--- src/rtl/core_frontend_ctrl_pkg.sv ---
// Shared pipeline types for the frontend controller: frontend response, cacheop and idle FSM
// states, and the redirect-priority encoding.
package core_frontend_ctrl_pkg;

    typedef struct packed {
        logic [31:0] pc;
        logic [31:0] inst;
        logic        excp;
    } frontend_resp_t;

    typedef enum logic [1:0] {CopIdle, CopSend, CopSkip, CopWait} cop_state_e;

    typedef enum logic {IdleRun, IdleSleep} idle_state_e;

    typedef enum logic [1:0] {RedirNone, RedirBr, RedirIdle, RedirExcp} redir_src_e;

    // Exception beats idle beats branch; the losers are simply dropped.
    function automatic redir_src_e redir_sel(input logic excp, input logic idle, input logic br);
        if (excp) return RedirExcp;
        if (idle) return RedirIdle;
        if (br)   return RedirBr;
        return RedirNone;
    endfunction

endpackage

--- src/rtl/core_frontend_ctrl_if.sv ---
// Cacheop bus between the backend request port, the sequencer and the frontend icache side.
interface core_frontend_ctrl_if;
    logic        cop_valid;
    logic [1:0]  cop;
    logic [31:0] cop_addr;
    logic        cop_ready;
    logic        cop_done;
    logic        icache_op_valid;
    logic [1:0]  icache_op;
    logic [31:0] icache_op_addr;
    logic        icache_ready;

    modport master (
        output cop_valid, cop, cop_addr, icache_ready,
        input  cop_ready, cop_done, icache_op_valid, icache_op, icache_op_addr
    );

    modport slave (
        input  cop_valid, cop, cop_addr, icache_ready,
        output cop_ready, cop_done, icache_op_valid, icache_op, icache_op_addr
    );
endinterface

--- src/rtl/core_icacheop_seq.sv ---
// Cacheop sequencer: accept a request, present it to the icache for one cycle, skip the latch
// edge, then wait for icache_ready and pulse done.
module core_icacheop_seq
    import core_frontend_ctrl_pkg::*;
(
    input logic                 clk,
    input logic                 rst,
    core_frontend_ctrl_if.slave bus
);

    cop_state_e  st_q, st_d;
    logic [1:0]  op_q, op_d;
    logic [31:0] addr_q, addr_d;
    logic        done_q, done_d;

    always_comb begin
        st_d   = st_q;
        op_d   = op_q;
        addr_d = addr_q;
        done_d = 1'b0;
        unique case (st_q)
            CopIdle: begin
                if (bus.cop_valid) begin
                    op_d   = bus.cop;
                    addr_d = bus.cop_addr;
                    st_d   = CopSend;
                end
            end
            CopSend: st_d = CopSkip;
            // icache_ready may still reflect the previous op while the frontend latches this one
            CopSkip: st_d = CopWait;
            CopWait: begin
                if (bus.icache_ready) begin
                    done_d = 1'b1;
                    st_d   = CopIdle;
                end
            end
            default: st_d = CopIdle;
        endcase
    end

    always_ff @(posedge clk) begin
        if (rst) begin
            st_q   <= CopIdle;
            op_q   <= '0;
            addr_q <= '0;
            done_q <= 1'b0;
        end else begin
            st_q   <= st_d;
            op_q   <= op_d;
            addr_q <= addr_d;
            done_q <= done_d;
        end
    end

    assign bus.cop_ready       = (st_q == CopIdle) & ~rst;
    assign bus.cop_done        = done_q;
    assign bus.icache_op_valid = (st_q == CopSend);
    assign bus.icache_op       = op_q;
    assign bus.icache_op_addr  = addr_q;

endmodule

--- src/rtl/core_frontend_ctrl.sv ---
// Frontend controller: in-order dual issue, registered redirect arbitration, cacheop sequencing
// and, when FE_CTRL_IDLE_EN is defined, the idle/sleep FSM.
module core_frontend_ctrl
    import core_frontend_ctrl_pkg::*;
(
    input  logic        clk,
    input  logic        rst,
    input  logic [1:0]  inst_valid_i,
    input  logic [1:0]  be_ready_i,
    output logic [1:0]  issue_o,
    input  logic        excp_redir_i,
    input  logic [31:0] excp_target_i,
    input  logic        br_redir_i,
    input  logic [31:0] br_target_i,
    output logic        rst_jmp_o,
    output logic [31:0] rst_jmp_target_o,
    input  logic        cop_valid_i,
    input  logic [1:0]  cop_i,
    input  logic [31:0] cop_addr_i,
    output logic        cop_ready_o,
    output logic        cop_done_o,
    output logic        icache_op_valid_o,
    output logic [1:0]  icache_op_o,
    output logic [31:0] icacheop_addr_o,
    input  logic        icache_ready_i,
    input  logic        idle_commit_i,
    input  logic [31:0] idle_pc_i,
    input  logic        int_pending_i,
    output logic        wait_inst_o,
    output logic        int_detect_o
);

    redir_src_e  src;
    logic        rst_jmp_q, rst_jmp_d;
    logic [31:0] target_q, target_d;
    logic        sleeping;
    logic        block_issue;

    always_comb begin
        src       = redir_sel(excp_redir_i, idle_commit_i, br_redir_i);
        rst_jmp_d = (src != RedirNone);
        unique case (src)
            RedirExcp: target_d = excp_target_i;
            RedirIdle: target_d = idle_pc_i + 32'd4;
            RedirBr:   target_d = br_target_i;
            default:   target_d = '0;
        endcase
    end

    always_ff @(posedge clk) begin
        if (rst) begin
            rst_jmp_q <= 1'b0;
            target_q  <= '0;
        end else begin
            rst_jmp_q <= rst_jmp_d;
            target_q  <= target_d;
        end
    end

`ifdef FE_CTRL_IDLE_EN
    idle_state_e idle_q, idle_d;
    logic        wait_q, wait_d;
    logic        int_det_q, int_det_d;

    always_comb begin
        idle_d    = idle_q;
        wait_d    = 1'b0;
        int_det_d = 1'b0;
        unique case (idle_q)
            IdleRun: begin
                // A pending interrupt would wake us immediately, so don't bother sleeping
                if (src == RedirIdle && !int_pending_i) begin
                    wait_d = 1'b1;
                    idle_d = IdleSleep;
                end
            end
            IdleSleep: begin
                if (int_pending_i || excp_redir_i) begin
                    int_det_d = 1'b1;
                    idle_d    = IdleRun;
                end
            end
            default: idle_d = IdleRun;
        endcase
    end

    always_ff @(posedge clk) begin
        if (rst) begin
            idle_q    <= IdleRun;
            wait_q    <= 1'b0;
            int_det_q <= 1'b0;
        end else begin
            idle_q    <= idle_d;
            wait_q    <= wait_d;
            int_det_q <= int_det_d;
        end
    end

    assign sleeping     = (idle_q == IdleSleep);
    assign wait_inst_o  = wait_q;
    assign int_detect_o = int_det_q;
`else
    logic unused_int_pending;
    assign unused_int_pending = int_pending_i;
    assign sleeping           = 1'b0;
    assign wait_inst_o        = 1'b0;
    assign int_detect_o       = 1'b0;
`endif

    assign block_issue      = rst | rst_jmp_q | sleeping;
    assign issue_o[0]       = inst_valid_i[0] & be_ready_i[0] & ~block_issue;
    assign issue_o[1]       = issue_o[0] & inst_valid_i[1] & be_ready_i[1];
    assign rst_jmp_o        = rst_jmp_q;
    assign rst_jmp_target_o = target_q;

    core_frontend_ctrl_if cop_bus ();

    assign cop_bus.cop_valid    = cop_valid_i;
    assign cop_bus.cop          = cop_i;
    assign cop_bus.cop_addr     = cop_addr_i;
    assign cop_bus.icache_ready = icache_ready_i;
    assign cop_ready_o          = cop_bus.cop_ready;
    assign cop_done_o           = cop_bus.cop_done;
    assign icache_op_valid_o    = cop_bus.icache_op_valid;
    assign icache_op_o          = cop_bus.icache_op;
    assign icacheop_addr_o      = cop_bus.icache_op_addr;

    core_icacheop_seq u_icacheop_seq (
        .clk (clk),
        .rst (rst),
        .bus (cop_bus)
    );

endmodule

--- config.mk ---
export PLATFORM = asap7
export DESIGN_NAME = core_frontend_ctrl
export DESIGN_NICKNAME = d
export VERILOG_FILES = /design/src/rtl/core_frontend_ctrl_pkg.sv /design/src/rtl/core_frontend_ctrl_if.sv /design/src/rtl/core_icacheop_seq.sv /design/src/rtl/core_frontend_ctrl.sv
export SDC_FILE = /design/constraint.sdc
export NUM_CORES = 1
export LEC_CHECK = 0
export ABC_AREA = 1
export BUFFER_PORTS_ARGS = -buffer_cell BUFx4_ASAP7_75t_R
export CORE_MARGIN = 1
export CORE_UTILIZATION = 54
export CORNER = TC
export DETAILED_ROUTE_END_ITERATION = 10
export GPL_TIMING_DRIVEN = 0
export PLACE_DENSITY = 0.93
export REMOVE_ABC_BUFFERS = 1
export SYNTH_ARGS = -nofsm -noshare
export SYNTH_HDL_FRONTEND = slang
export SYNTH_SLANG_ARGS = --single-unit
export TNS_END_PERCENT = 20
--- constraint.sdc ---
# times in ps, capacitances in fF
create_clock -name clk -period 490 [get_ports clk]
set_clock_uncertainty 10 [all_clocks]
set_input_delay 24.5 -clock clk [delete_from_list [all_inputs] [get_ports clk]]
set_output_delay 24.5 -clock clk [all_outputs]
set_load 5 [all_outputs]
==> qor.yml <==
pwr:
  finalPower_w: 0.000519
  power.density_nw_per_um2: 5360
  power.static_leakage_nw: 87.4
  ir_worst_vdd_mv: 3.76
critical_path:
  critPathLaunchType: "flop"
  ff2ff_path_depth: 6
  timing.rr.start: "u_icacheop_seq.st_q[0]$_SDFFE_PP0P_"
  end_kind: "flop"
  worstSetupPathType: "reg -> reg"
  cp_max_fo: 17
  r2r_end: "u_icacheop_seq.bus.icache_op_addr[18]$_SDFFE_PP0P_"
  required_ps: 538
  r2r_slack_ps: 175
  cp.arrival_ps: 363
timing:
  hold_viol: 0
  setup_tns_ps: 0
  max_slew.worst_pin.slew_ps: 204
  post-route-min-period_ps: 315
  fin_crit_sh: 0.644
  slew_headroom: 0.363
  hold_slack_ps: 3.73
  rsz0062_at_grt: "no"
  setup_viol: 0
  slew_violations: 0
  fmax_ghz: 3.17
drt:
  vias: 5907
  post_drt_wl_per_cell_um: 1.88
  first_pass_iters: 3
  via_per_inst: 6.22
  drt_iter0_drc: 65
  postRouteAntennaNets: 0
  drc: 0
  finalWirelength_mm: 1.78
clock_tree:
  cts.path.max_buffers: 2
  htree_levels: 3
  clock_sinks: 70
  cts.clk_slew.worst_paths_ps: 24
  cts_tree: "done"
  post-cts-setup-buffer-count: 0
  clock_latency_ps: 64
  cts-root-buf: "BUFx4"
  cts_buffers: 9
cells_and_area:
  final_common_cell: "BUFx4"
  final_cells: 949
  antenna_cells: 0
  syn2layout_area_growth_pct: 51.5
  final_cell_mix: "BUFx4 (221), INVx1 (128), BUFx2 (114), NAND2x1 (84), DFFHQNx1 (70)"
  fin_nets: 1008
  drive_above_1_share: 0.494
floorplanning:
  core_um2: 114
  die-area_um2: 166
  boundaryPins: 216
  die_width_um: 12.9
  row_count: 39
  start_util: 0.562
  die_h_um: 12.9
synthesis:
  synth-async-reset-ratio: 0
  synth_ff_type: "DFFHQNx1"
  avgSynthCellArea_um2: 0.116
  synth_seq_cells: 70
  synth.distinct_cells: 33
  synth_top_area_cell: "DFFHQNx1"
  yosys-top-cells-area: "DFFHQNx1 (32%), NAND2x1 (11%), INVx1 (8.8%)"
  synth_top_cell_area_share: 0.319
  postSynthCellCount: 551
  seq_area_frac_synth: 0.319
  synth_area_um2: 63.9
  yosys_warnings: 1
flow_run:
  maxCapViolCount: 0
placement:
  globalplace.congestion: 0.543
  io_buffers: 212
  dp_hpwl_mm: 1.31
  dp_cells: 820
global_routing:
  grt_pass1_vias: 5880
  grt_max_degree: 39
  globalRouteTotalUtil: 0.133
  grt_pass1_wl_mm: 2.79
  overflow: 0
min_path:
  hold_depth: 4
  min_from: "idle_pc_i[17]"
  hold_class: "in -> reg"
  hold_path_end: "rst_jmp_target_o[17]$_SDFF_PP0_"
outcome:
  status: "completed"
-- cells in the mapped netlist, types with 2 or more instances --
master,number
INVx1,128
NAND2x1,84
DFFHQNx1,70
NOR2x1,40
AOI21x1,35
OA211x2,35
AOI22x1,24
BUFx2,18
NAND3x1,12
NAND2x2,11
OR3x1,11
AND2x2,10
OAI21x1,10
NOR2x2,8
OA21x2,8
NOR3x1,7
OR2x2,6
AO21x1,5
AO32x1,5
BUFx3,4
AND3x1,3
AO22x1,3
XOR2x2,3
BUFx6f,2
-- worst max path at each step --
stage | from | endpoint | slack [ps] | depth (start not counted)
2_1_floorplan | u_icacheop_seq.st_q[0]$_SDFFE_PP0P_ | u_icacheop_seq.bus.icache_op[0]$_SDFFE_PP0P_ | 92 | 2
5_1_grt | rst | issue_o[1] | 168 | 6
3_3_place_gp | u_icacheop_seq.st_q[0]$_SDFFE_PP0P_ | u_icacheop_seq.bus.icache_op_addr[21]$_SDFFE_PP0P_ | 54 | 2
4_1_cts | u_icacheop_seq.st_q[0]$_SDFFE_PP0P_ | u_icacheop_seq.bus.icache_op_addr[8]$_SDFFE_PP0P_ | 178 | 6
6_report | u_icacheop_seq.st_q[0]$_SDFFE_PP0P_ | u_icacheop_seq.bus.icache_op_addr[18]$_SDFFE_PP0P_ | 175 | 6
3_5_place_dp | excp_redir_i | rst_jmp_target_o[10]$_SDFF_PP0_ | 184 | 6
-- logic make-up after synthesis --
kind of cell	Yosys count	synth area share
and+or+nand+nor	194	0.306
buffers and inverters	157	0.129
AOI/OAI and AO/OA	126	0.238
DFF	70	0.319
xor gates and xnor gates	3	0.00753
other	1	0.000684
-- flip-flops by register name, indices dropped and copies added, names as in the netlist --
register and count:
rst_jmp_o 1, rst_jmp_target_o 32, u_icacheop_seq.bus.cop_done 1, u_icacheop_seq.bus.icache_op 2
u_icacheop_seq.bus.icache_op_addr 32, u_icacheop_seq.st_q 2
-- worst max-delay path, cell delays in order, from the launching register on --
cell and delay, ps:
DFFHQNx1 71, AND3x1 73, BUFx10 47, BUFx6f 27, BUFx6f 26, NAND2x1 10
OA211x2 35
-- where the power goes --
| part | switching, W | total, W | internal (W) |
|---|---|---|---|
| sequential | 0.00000445 | 0.000190 | 0.000186 |
| combinational | 0.0000869 | 0.000174 | 0.0000874 |
| clock | 0.0000644 | 0.000154 | 0.0000897 |
| total | 0.000156 | 0.000519 | 0.000363 |
-- what timing repair did --
item | 4_1_cts | 5_1_grt
hold endpoints to repair | 34 | 3
gates resized for setup | 0 | 0
hold buffers | 108 | 5
-- stage by stage --
| step | setup slack [ps] | cell area (µm²) | util |
|---|---|---|---|
| 5_1_grt | 168 | 96.8 | 0.851 |
| 6_report | 175 | 96.8 | 0.851 |
| 2_1_floorplan | 91.9 | 61.6 | - |
| 3_3_place_gp | 54.3 | 85.5 | 0.752 |
| 4_1_cts | 178 | 96.5 | 0.848 |
| 3_5_place_dp | 184 | 86.2 | 0.758 |
-- per-layer routing --
layer,wire length (µm),track usage,share of wire
M6,0,0,0
M4,270,0.0638,0.15
M5,90,0.0459,0.051
M2,553,0.261,0.31
M3,868,0.276,0.49
M7,0,0,0
-- final cells by class --
cell class	instances	area, µm²
clock buffers	14	2.19
multi-input cells	323	35.2
fillers	434	16.9
repair buffers	329	30.6
tie cells	2	0.0875
inverters	131	5.89
clock inverters	2	0.175
flip-flops and latches	70	20.4
well taps	78	2.27
Note: power is estimated with default switching activity, not from simulation.
